[src/rtl/p4fpga_sched_pkg.sv]
// p4fpga_sched_pkg: shared FSM encodings and FIFO read latency for drain schedulers
package p4fpga_sched_pkg;
  typedef enum logic {ST_IDLE = 1'b0, ST_BURST = 1'b1} state_t;
  localparam int DISTRAM_FIFO_RD_LATENCY = 2;
endpackage

[src/rtl/distram_fifo_rr_drain_rr_pick.sv]
// rr_pick: first set request bit at or after ptr, wrapping modulo N
module rr_pick #(
  parameter int N = 4,
  parameter int W = 2
) (
  input  logic [N-1:0] req,
  input  logic [W-1:0] ptr,
  output logic         found,
  output logic [W-1:0] idx
);
  logic [2*N-1:0] dbl;
  logic [W:0] sel;
  assign dbl = {req, req};
  always_comb begin
    found = 1'b0;
    sel = '0;
    for (int k = 2*N-1; k >= 0; k--)
      if (dbl[k] && k >= int'(ptr)) begin
        found = 1'b1;
        sel = (W+1)'(k);
      end
    idx = W'(sel >= (W+1)'(N) ? sel - (W+1)'(N) : sel);
  end
endmodule

[src/rtl/distram_fifo_rr_drain.sv]
// distram_fifo_rr_drain: round-robin burst drain of NUM_QUEUES FIFOs into one tagged output stream
module distram_fifo_rr_drain
  import p4fpga_sched_pkg::*;
#(
  parameter int NUM_QUEUES = 4,
  parameter int DATA_WIDTH = 64,
  parameter int QID_BITS   = 2,
  parameter int RD_LATENCY = DISTRAM_FIFO_RD_LATENCY,
  parameter int MAX_BURST  = 4
) (
  input  logic                             clk,
  input  logic                             reset,
  input  logic [NUM_QUEUES-1:0]            fifo_empty,
  input  logic [NUM_QUEUES-1:0]            fifo_valid,
  input  logic [NUM_QUEUES*DATA_WIDTH-1:0] fifo_dout,
  output logic [NUM_QUEUES-1:0]            fifo_re,
  input  logic                             out_almostfull,
  output logic                             out_valid,
  output logic [DATA_WIDTH-1:0]            out_data,
  output logic [QID_BITS-1:0]              out_qid,
  output logic                             err
);
  localparam int MW = $clog2(RD_LATENCY+1);
  state_t state, state_n;
  logic [QID_BITS-1:0] rr_ptr, rr_ptr_n, cur_q, cur_q_n, pick_idx, issue_q, tq;
  logic [7:0] burst_cnt, burst_cnt_n;
  logic pick_found, issue, can_cont, bad;
  logic [RD_LATENCY-1:0] tag_v;
  logic [QID_BITS-1:0] tag_q [RD_LATENCY];
  logic [MW-1:0] mask_cnt;
  logic [NUM_QUEUES-1:0] tq_hot;
  rr_pick #(.N(NUM_QUEUES), .W(QID_BITS)) u_pick (
    .req(~fifo_empty),
    .ptr(rr_ptr),
    .found(pick_found),
    .idx(pick_idx)
  );
  assign can_cont = !fifo_empty[cur_q] && !out_almostfull && burst_cnt < 8'(MAX_BURST);
  always_comb begin
    state_n = state;
    rr_ptr_n = rr_ptr;
    cur_q_n = cur_q;
    burst_cnt_n = burst_cnt;
    issue = 1'b0;
    issue_q = cur_q;
    if (state == ST_IDLE) begin
      if (pick_found && !out_almostfull) begin
        issue = 1'b1;
        issue_q = pick_idx;
        cur_q_n = pick_idx;
        burst_cnt_n = 8'd1;
        state_n = ST_BURST;
      end
    end else if (can_cont) begin
      issue = 1'b1;
      burst_cnt_n = burst_cnt + 8'd1;
    end else begin
      state_n = ST_IDLE;
      rr_ptr_n = cur_q == QID_BITS'(NUM_QUEUES-1) ? '0 : cur_q + 1'b1;
    end
  end
  assign fifo_re = (issue && !reset) ? NUM_QUEUES'(1) << issue_q : '0;
  assign tq = tag_q[RD_LATENCY-1];
  assign tq_hot = NUM_QUEUES'(1) << tq;
  assign bad = tag_v[RD_LATENCY-1] ? (!fifo_valid[tq] || |(fifo_valid & ~tq_hot))
                                   : (|fifo_valid && mask_cnt == '0);
  always_ff @(posedge clk) begin
    if (reset) begin
      state <= ST_IDLE;
      rr_ptr <= '0;
      cur_q <= '0;
      burst_cnt <= '0;
      tag_v <= '0;
      for (int i = 0; i < RD_LATENCY; i++) tag_q[i] <= '0;
      out_valid <= 1'b0;
      out_data <= '0;
      out_qid <= '0;
      err <= 1'b0;
      mask_cnt <= MW'(RD_LATENCY);
    end else begin
      state <= state_n;
      rr_ptr <= rr_ptr_n;
      cur_q <= cur_q_n;
      burst_cnt <= burst_cnt_n;
      tag_v <= {tag_v[RD_LATENCY-2:0], issue};
      tag_q[0] <= issue_q;
      for (int i = 1; i < RD_LATENCY; i++) tag_q[i] <= tag_q[i-1];
      out_valid <= tag_v[RD_LATENCY-1];
      if (tag_v[RD_LATENCY-1]) begin
        out_data <= fifo_dout[tq*DATA_WIDTH +: DATA_WIDTH];
        out_qid <= tq;
      end
      if (mask_cnt != '0) mask_cnt <= mask_cnt - 1'b1;
      if (bad) err <= 1'b1;
    end
  end
endmodule
[config.mk]
export PLATFORM = asap7
export DESIGN_NAME = distram_fifo_rr_drain
export DESIGN_NICKNAME = d
export VERILOG_FILES = /design/src/rtl/p4fpga_sched_pkg.sv /design/src/rtl/distram_fifo_rr_drain_rr_pick.sv /design/src/rtl/distram_fifo_rr_drain.sv
export SDC_FILE = /design/constraint.sdc
export NUM_CORES = 1
export LEC_CHECK = 0
export BUFFER_PORTS_ARGS = -buffer_cell BUFx3_ASAP7_75t_R
export CAP_MARGIN = 20
export CORE_UTILIZATION = 30
export CORNER = TC
export DETAILED_ROUTE_END_ITERATION = 10
export SYNTH_ARGS = -nofsm -noshare
export SYNTH_HDL_FRONTEND = slang
export SYNTH_SLANG_ARGS = --single-unit
[constraint.sdc]
# times in ps, capacitances in fF
create_clock -name clk -period 330 [get_ports clk]
set_input_delay 16.5 -clock clk [delete_from_list [all_inputs] [get_ports clk]]
set_output_delay 16.5 -clock clk [all_outputs]
set_load 2 [all_outputs]
==> impl_results.md, run 1 <==
- DP HPWL: 2020 um
- Async S/R FF share, synth: 0%
- CP required: 314 ps
- Layout cell share with drive strength beyond 1: 65.3%
- Most used DFF post-synth: DFFHQNx1
- Nets: 1,267
- Clock Sink Count: 86
- Port bufs: 338
- FP Rows: 59
- Count leader, synth: DFFHQNx1
- Root buf cell: BUFx4
- RSZ-0062 raised after global routing: true
- Synth area leaders: DFFHQNx1, AO222x2, OA211x2
- Worst hold path type: input port to flip-flop
- Ant diodes: 0
- Layout Skew: 4.69 ps
- Post-placement cell count: 1,051
- CP Data Arrival Time: 305 ps
- Top post-synthesis cells by count: DFFHQNx1, INVx1, AO21x1, NAND2x1, AND2x2
- Die H: 18.1 um
- Via density: 6.95
- Max-slew violations: 0
- Hold Path End: out_data[29]$_SDFFE_PP0P_
- Static leakage: 112 nW
- Die width: 18.1 um
- CTS tree: built
- Slew HR: 68.8%
- Layout Cells excl Fill: 1,123
- Mean Syn Cell Area: 0.122 um^2
- Vias in the first global route: 7,115
- Status: finished, final reports clean
- Number of library cell types mapped by synthesis: 34
- Ys Warns: 1
- Tmin final: 322 ps
- Core ar.: 255 um^2
- DRT antenna net count: 0
- GR Overflow Total: 0
- Count of final hold-check violations: 0
- Cell Pwr Density: 7290 mW/mm^2
- Worst r2r dst: out_data[30]$_SDFFE_PP0P_
- GRT Util Overall: 9.36%
- CP Launch Point: cur_q[0]$_SDFF_PP0_
- Mapped cell area: 77.8 um^2
- Syn Inst Count: 636
- IO Pins: 339
- Final setup violating endpoints: 0
- CTS Buffer Depth: 2
- Routed length per placed instance: 2.37 um
- Worst-path clk slew: 30 ps
- CTS buffer count: 9
- First-pass GRT wire length: 3840 um
- Worst Hold Depth: 3
- Routed WL: 2660 um
- Post-Syn Nets: 903
- Max-cap violations: 0
- Worst-Margin Slew: 100 ps
- HP Start: fifo_dout[221]
- Drt pass-1 iters: 5
- Yosys top cell by area: DFFHQNx1
- Synth-to-Final Area Change: 47.6%
- Flops & latches, synth: 86
- Worst Path Class, Setup: flip-flop to output pin
- Flop2flop setup slack: 15 ps
- DR vias: 7,800
- Iteration-0 DRC Markers: 194
- Largest net degree at the start of global routing: 52
- Clk Latency, worst-skew pair: 66 ps
- Yosys top cell area share: 32.2%
- Htree depth: 3
- Critical-path maximum fanout: 8
- Final worst path period share: 97.5%
- Worst Setup End Kind: output pin
- Final RePlAce weighted congestion: 0.559
- Fin util: 45.0%
- Sequential-to-total area share from yosys stat: 32.2%
- Initial Util: 30.5%
- TNS Setup: 0 ps
- Die area: 328 um^2
- DRC viols: 0
- Peak supply drop: 2.40 mV
- Reg2Reg Depth: 6
- Worst R2R Start: tag_q[0][3]$_SDFF_PP0_
- Max Clk Rate: 3110 MHz
- CP Launch Type: flip-flop
==> cell type report <==
class                      count  area [um^2]
multi-input combinational    404         44.2
tap                          118         3.44
clock inverter                 4        0.321
clock buffer                  12         1.55
inverter                      86         3.83
sequential                    86         25.2
timing repair buffer         413         36.4
fill                        1334          141
==> report_power, final <==
group,switching (mW),internal [mW],total [mW]
sequential,0.0158,0.330,0.346
clock,0.115,0.0934,0.208
combinational,0.101,0.182,0.283
total,0.231,0.606,0.837
==> timing repair <==
action                                  in CTS  in global routing
pin swaps                                    1                  2
gates cloned                                 0                  0
setup buffers                                5                  3
endpoints found under the setup margin       4                  4
endpoints found under the hold margin        9                 28
hold buffers                                 5                 43
resized for setup                            1                  4
==> per-stage QoR <==
stage | hold slack [ps] | area (um^2) | power (mW) | worst slack (ps)
floorplan | 27.3 | 77.8 | 0.519 | 82.6
CTS | 0.687 | 111 | 0.830 | 0.171
detailed placement | 38.5 | 109 | 0.629 | 23.3
global placement | 38.9 | 109 | 0.628 | 22.9
finish | 4.81 | 115 | 0.837 | 8.09
global route | 0.0519 | 115 | 0.864 | -4.75
==> metal layers <==
| layer | GRT usage [%] | routed length [um] | up-vias |
|---|---|---|---|
| M6 | 0 | 0 | 0 |
| M1 | - | - | 3024 |
| M3 | 16.3 | 1100 | 598 |
| M2 | 20.5 | 981 | 3973 |
| M4 | 4.65 | 347 | 205 |
| M5 | 5.03 | 230 | 0 |
| M7 | 0 | 0 | - |
==> flip-flops by register name (all words and copies together), names as in the netlist <==
register / flops
out_valid: 1
tag_v: 2
burst_cnt: 8
rr_ptr: 2
out_qid: 2
cur_q: 1
tag_q: 3
mask_cnt: 2
err: 1
out_data: 64
==> worst max-delay path: stages, from the launching register on <==
cell	delay, ps
DFFHQNx2	81
NAND2x1	21
OA211x2	33
OA21x2	26
OA21x2	28
AND3x2	32
BUFx6f	17
==> layout by cell type, fill, tap and decap left out, types with 2 or more instances in the layout <==
cell type  count
AND2x2        70
AND3x1         3
AND3x2         4
AND4x1         2
AO21x1        72
AO222x2       64
AOI21x1        2
BUFx2         49
BUFx3        349
BUFx4          9
BUFx6f        16
DFFHQNx1      82
DFFHQNx2       3
INVx1         83
INVx2          2
INVx3          3
NAND2x1       71
NOR2x1        13
OA211x2       69
OA21x2         7
OAI21x1        4
OAI22x1        2
OR3x1          6
OR4x1          2
OR5x1          2
XNOR2x2        2
==> how the worst max path moves through the flow <==
stage / to / slack, ps / cells past startpoint
6_report: fifo_re[1] / 8 / 6
5_1_grt: fifo_re[1] / -5 / 6
4_1_cts: fifo_re[0] / 0.2 / 6
3_5_place_dp: out_data[33]$_SDFFE_PP0P_ / 23 / 4
3_3_place_gp: out_data[43]$_SDFFE_PP0P_ / 23 / 4
2_1_floorplan: fifo_re[0] / 83 / 6
==> kinds of logic (layout without fill, tap and decap cells) <==
logic type	Yosys count	after routing	synth area share [%]
and+or+nand+nor	177	177	20.5
AOI/OAI and AO/OA	225	225	35.9
buffers and inverters	146	515	10.9
xor gates and xnor gates	2	2	0.412
DFF	86	86	32.2
Power figures use the tool's default switching activity.
==> inputs of run 2 (changes only) <==
- SETUP_SLACK_MARGIN: default -> 30.0
==> impl_results.md, run 2 (same netlist as run 1, synthesis figures left out) <==
- M2 wire length: 979 um (-0.20%)
- GR Overflow Total: 0 (unchanged)
- TNS Setup: 0 ps (unchanged)
- Count of final hold-check violations: 0 (unchanged)
- Hold_ws: 4.15 ps (-0.659 ps)
- Worst Setup End Kind: output pin
- Worst Path Class, Setup: flip-flop to output pin
- Die H: 18.1 um (unchanged)
- Largest register FFs: 64 (unchanged)
- CP max stage delay: 59 ps (-22 ps)
- GRT Util Overall: 9.37% (+0.017 points)
- Most used cell, CP: OA21x2
- CP Launch Type: flip-flop
- Drt pass-1 iters: 4 (-1)
- DR WL M3: 1110 um (+0.73%)
- Initial Util: 30.5% (unchanged)
- Worst-path clk slew: 31 ps (about the same)
- Synth-to-Final Area Change: 47.6% (about the same)
- Worst hold path type: input port to flip-flop
- Final RePlAce weighted congestion: 0.559 (unchanged)
- Clock Sink Count: 86 (unchanged)
- Via density: 6.92 (-0.37%)
- Tmin final: 319 ps (-3.39 ps)
- CTS tree: built
- Clk Latency, worst-skew pair: 66 ps (about the same)
- Worst-Margin Slew: 97.3 ps (-2.70 ps)
- Max Clk Rate: 3140 MHz (+1.1%)
- Routed WL: 2670 um (+0.15%)
- M4 routed WL: 345 um (-0.58%)
- Status: finished, final reports clean
- Max-slew violations: 0 (unchanged)
- Filler instances: 1,323 (-0.82%)
- Layout Cells excl Fill: 1,122 (-0.089%)
- First-pass GRT wire length: 3840 um (+0.18%)
- Die width: 18.1 um (unchanged)
- Commonest non-fill, non-tap cell in the layout: BUFx3
- Most frequent cells in the layout: BUFx3, INVx1, DFFHQNx1, AO21x1, NAND2x1
- Final setup violating endpoints: 0 (unchanged)
- Largest regs: out_data: 64 flops, burst_cnt: 8 flops, tag_q: 3 flops
- CTS Buffer Depth: 2 (unchanged)
- CP required: 314 ps (about the same)
- IO Pins: 339 (unchanged)
- RSZ-0062 raised after global routing: true
- Peak supply drop: 2.39 mV (-0.32%)
- CTS buffer count: 9 (unchanged)
- CP top delay family: simple AND/OR/NAND/NOR gates
- Ant diodes: 0 (unchanged)
- Vias in the first global route: 7,144 (+0.41%)
- Slew HR: 69.6% (+0.84 points)
- Crit path cell chain: AND4x1 -> AND5x2 -> OA21x2 -> OA21x2 -> AND3x2 -> BUFx6f
- Root buf cell: BUFx4
- Critical-path maximum fanout: 5 (-3)
- HP Start: fifo_dout[208]
- Reg2Reg Depth: 5 (-1)
- Core ar.: 255 um^2 (unchanged)
- Cell Pwr Density: 7270 mW/mm^2 (-0.26%)
- Layout Skew: 4.84 ps (+0.153 ps)
- CP Data Arrival Time: 302 ps (-3 ps)
- Biggest register: out_data
- Die area: 328 um^2 (unchanged)
- DR vias: 7,764 (-0.46%)
- Static leakage: 112 nW (about the same)
- Worst R2R Start: tag_q[0][3]$_SDFF_PP0_
- DP HPWL: 2020 um (unchanged)
- FP Rows: 59 (unchanged)
- Worst Hold Depth: 3 (unchanged)
- Post-placement cell count: 1,051 (unchanged)
- Routed length per placed instance: 2.38 um (+0.24%)
- Worst r2r dst: out_data[52]$_SDFFE_PP0P_
- DRT antenna net count: 0 (unchanged)
- Buf+Inv Stages, Crit Path: 1 (unchanged)
- Max-cap violations: 0 (unchanged)
- Worst path slowest cell: DFFHQNx1
- Nets: 1,266 (-0.079%)
- Layout cell share with drive strength beyond 1: 65.2% (about the same)
- DRC viols: 0 (unchanged)
- Hold Path End: out_data[16]$_SDFFE_PP0P_
- Iteration-0 DRC Markers: 191 (-1.5%)
- Flop2flop setup slack: 39 ps (+24 ps)
- Htree depth: 3 (unchanged)
- Largest net degree at the start of global routing: 52 (unchanged)
- Final worst path period share: 96.5% (-1.0 points)
- Port bufs: 338 (unchanged)
[run 2: changes by cell type in the layout (fill, tap and decap cells not counted)]
cell and delta:
INVx2 -1, AND2x4 +1, AND2x2 -1, BUFx3 -1, INVx3 +1
[run 2: cell type report]
class                   count  area, um^2  share of cell area (%)
well taps                 118        3.44                    3.00
multi-input cells         404        44.3                    38.6
flip-flops and latches     86        25.2                    21.9
clock buffers              12        1.55                    1.35
clock inverters             4       0.321                   0.279
repair buffers            412        36.3                    31.6
inverters                  86        3.85                    3.35
[run 2: worst max path at each step]
stage | depth (start not counted) | startpoint | endpoint | slack, ps
floorplan | 6 | burst_cnt[4]$_SDFFE_PP0P_ | fifo_re[0] | 83
global placement | 4 | tag_q[0][3]$_SDFF_PP0_ | out_data[43]$_SDFFE_PP0P_ | 23
detailed placement | 4 | tag_q[0][3]$_SDFF_PP0_ | out_data[33]$_SDFFE_PP0P_ | 23
CTS | 6 | burst_cnt[4]$_SDFFE_PP0P_ | fifo_re[0] | 9
global route | 6 | burst_cnt[4]$_SDFFE_PP0P_ | fifo_re[1] | -2
finish | 6 | burst_cnt[4]$_SDFFE_PP0P_ | fifo_re[3] | 11
[run 2: worst min-delay path, stage by stage]
cell	delay, ps
BUFx3	14
AO222x2	28
OA211x2	30
[run 2: repair_timing]
item	in CTS	in global routing
hold endpoints to repair	9	28
gates resized for setup	4	3
hold buffers	5	43
pin swaps	2	0
setup buffers	7	0
endpoints found under the setup margin	29	24
[run 2: layer usage]
layer	share of wire [%]	global-route usage, %	up-vias
M7	0	0	-
M6	0	0	0
M5	8.7	5.04	0
M4	13	4.67	207
M3	42	16.4	609
M2	37	20.5	3926
M1	-	-	3022
[run 2: metrics by stage]
step | cell area (um^2) | setup WS, ps | utilization (%) | power (mW)
detailed placement | 109 | 23.3 | 42.5 | 0.629
CTS | 112 | 8.99 | 43.7 | 0.831
finish | 115 | 11.5 | 45.0 | 0.835
global route | 115 | -2.30 | 45.0 | 0.862
floorplan | 77.8 | 82.6 | - | 0.519
global placement | 109 | 22.9 | 42.5 | 0.628
[run 2: where the power goes]
group	internal [mW]	leakage [nW]	total (mW)	switching, mW
sequential	0.330	19.4	0.346	0.0157
clock	0.0934	2.35	0.208	0.115
combinational	0.180	90.1	0.281	0.100
==> inputs of run 3 (changes only) <==
- CORE_UTILIZATION: 30 -> 47
- PLACE_DENSITY: default -> 0.83
==> impl_results.md, run 3 (same netlist as run 1, synthesis figures left out) <==
- Worst path slowest cell: DFFHQNx1
- Die H: 14.9 um (-18%)
- Register area: 25.2 um^2 (unchanged)
- Worst-path clk slew: 26 ps (-5 ps)
- CTS Buffer Depth: 2 (unchanged)
- Hold Path End: out_data[52]$_SDFFE_PP0P_
- Flop2flop setup slack: 34 ps (-5 ps)
- Static leakage: 108 nW (-3.6%)
- Count of final hold-check violations: 0 (unchanged)
- DRC viols: 0 (unchanged)
- Htree depth: 3 (unchanged)
- Peak supply drop: 2.46 mV (+2.8%)
- Crit path depth: 6 (unchanged)
- CTS tree: built
- Biggest register: out_data
- Worst R2R Start: tag_q[0][3]$_SDFF_PP0_
- M2 wire length: 816 um (-17%)
- Drt pass-1 iters: 4 (unchanged)
- Nets: 1,224 (-3.3%)
- DR WL M3: 1090 um (-2.3%)
- Largest regs: out_data: 64 flops, burst_cnt: 8 flops, tag_q: 3 flops
- Most frequent cells in the layout: BUFx3, INVx1, DFFHQNx1, AO21x1, NAND2x1
- CP Data Arrival Time: 301 ps (about the same)
- Worst r2r dst: out_data[28]$_SDFFE_PP0P_
- Filler instances: 957 (-28%)
- CP required: 314 ps (about the same)
- Switching power: 0.219 mW (-5.1%)
- Clock Sink Count: 86 (unchanged)
- Most used cell, CP: OA21x2
- Root buf cell: BUFx4
- Design Power: 0.816 mW (-2.3%)
- Reg power frac: 42.3% (+0.9 points)
- Iteration-0 DRC Markers: 174 (-8.9%)
- Layout Skew: 3.92 ps (-0.928 ps)
- Worst-Margin Slew: 116 ps (+18.5 ps)
- Cell Pwr Density: 7370 mW/mm^2 (+1.4%)
- Final worst path period share: 96.3% (-0.18 points)
- Largest register FFs: 64 (unchanged)
- Worst hold path type: input port to flip-flop
- Layout cell share with drive strength beyond 1: 63.7% (-1.5 points)
- Largest net degree at the start of global routing: 73 (+40%)
- Status: finished, final reports clean
- Max Clk Rate: 3150 MHz (+0.19%)
- Crit path cell chain: AND4x1 -> AND5x2 -> OA21x2 -> OA21x2 -> AND3x2 -> BUFx6f
- Via density: 7.27 (+5.1%)
- TNS Setup: 0 ps (unchanged)
- Slew HR: 63.8% (-5.8 points)
- CP Launch Type: flip-flop
- Reg2Reg Depth: 5 (unchanged)
- Core ar.: 162 um^2 (-36%)
- Final setup violating endpoints: 0 (unchanged)
- GR Overflow Total: 0 (unchanged)
- Worst Setup End Kind: output pin
- DR vias: 7,677 (-1.1%)
- Commonest non-fill, non-tap cell in the layout: BUFx3
- IO Pins: 339 (unchanged)
- Worst Path Class, Setup: flip-flop to output pin
- Critical-path maximum fanout: 5 (unchanged)
- Synth-to-Final Area Change: 42.3%
- GRT Util Overall: 13.6% (+4.2 points)
- HP Start: fifo_dout[116]
- Max-cap violations: 0 (unchanged)
- CTS buffer count: 9 (unchanged)
- Port bufs: 338 (unchanged)
- Die width: 14.9 um (-18%)
- CP max stage delay: 59 ps (about the same)
- Ant diodes: 0 (unchanged)
- Sw frac: 26.9% (-0.79 points)
- Routed length per placed instance: 2.39 um (+0.75%)
- FP Rows: 47 (-20%)
- Initial Util: 47.9% (+17 points)
- Clk Latency, worst-skew pair: 64 ps (-2 ps)
- Worst Hold Depth: 3 (unchanged)
- Combinational power share: 33.4% (-0.2 points)
- M4 routed WL: 409 um (+19%)
- DP HPWL: 1990 um (-1.6%)
- Routed WL: 2530 um (-5.2%)
- CP top delay family: simple AND/OR/NAND/NOR gates
- Int Pwr: 0.597 mW (-1.2%)
- RSZ-0062 raised after global routing: true
- Tmin final: 318 ps (-0.594 ps)
- Die area: 221 um^2 (-33%)
- Share of total power in the clock network: 24.3% (-0.6 points)
- Final RePlAce weighted congestion: 0.596 (+6.6%)
- Vias in the first global route: 7,140 (-0.056%)
- Max-slew violations: 0 (unchanged)
- Buf+Inv Stages, Crit Path: 1 (unchanged)
- Area of the multi-input gates: 44.3 um^2 (unchanged)
- First-pass GRT wire length: 3800 um (-1.1%)
- DRT antenna net count: 0 (unchanged)
## run 3: changes by cell type in the layout (fill, tap and decap cells not counted), sizes merged
cell,previous run,this run
BUF,424,385
INV,90,87
## run 3: routing by layer
metal / share of wire [%] / vias to the layer above / track usage, %
M2: 32 / 3873 / 28.1
M4: 16 / 200 / 7.02
M5: 8.6 / 2 / 7.61
M6: 0 / 0 / 0
M3: 43 / 664 / 24.3
M1: - / 2938 / -
M7: 0 / - / 0
## run 3: power groups by stage
stage                     Combinational [mW]  Sequential (mW)  Clock, mW
after floorplan                        0.165            0.355          0
after global placement                 0.266            0.359          0
after detailed placement               0.268            0.359          0
after CTS                              0.271            0.346      0.200
after global routing                   0.283            0.347      0.209
final                                  0.272            0.346      0.198
## run 3: timing repair
item                                    4_1_cts  5_1_grt
endpoints found under the setup margin        4       15
pin swaps                                     3        1
hold buffers                                  5        2
resized for setup                             3        3
setup buffers                                 8        0
endpoints found under the hold margin        10        2
## run 3: worst max-delay path by stage
stage                                    startpoint                   endpoint
final                     burst_cnt[3]$_SDFFE_PP0P_                 fifo_re[1]
after global routing      burst_cnt[4]$_SDFFE_PP0P_                 fifo_re[2]
after CTS                 burst_cnt[4]$_SDFFE_PP0P_                 fifo_re[1]
after detailed placement     tag_q[0][3]$_SDFF_PP0_   out_data[3]$_SDFFE_PP0P_
after global placement       tag_q[0][3]$_SDFF_PP0_  out_data[62]$_SDFFE_PP0P_
after floorplan           burst_cnt[4]$_SDFFE_PP0P_                 fifo_re[0]
## run 3: cell type report
type / count / area share, %
clock inverters: 1 / 0.0922
flip-flops and latches: 86 / 22.7
multi-input cells: 404 / 40.0
repair buffers: 370 / 29.7
inverters: 86 / 3.46
well taps: 94 / 2.47
clock buffers: 15 / 1.54
## run 3: tightest hold or removal path, stage by stage
cell and delay [ps]:
BUFx3 14, AO222x2 24, OA211x2 30
## run 3: through the flow
stage	utilization (%)	hold WS, ps	cells	setup slack [ps]	cell area, um^2
5_1_grt	68.2	0.434	1056	2.53	111
2_1_floorplan	-	27.3	636	82.6	77.8
3_5_place_dp	66.2	36.0	1025	36.9	107
4_1_cts	68.0	2.41	1054	11.8	110
3_3_place_gp	66.2	34.8	1025	38.5	107
6_report	68.2	3.57	1056	12.1	111
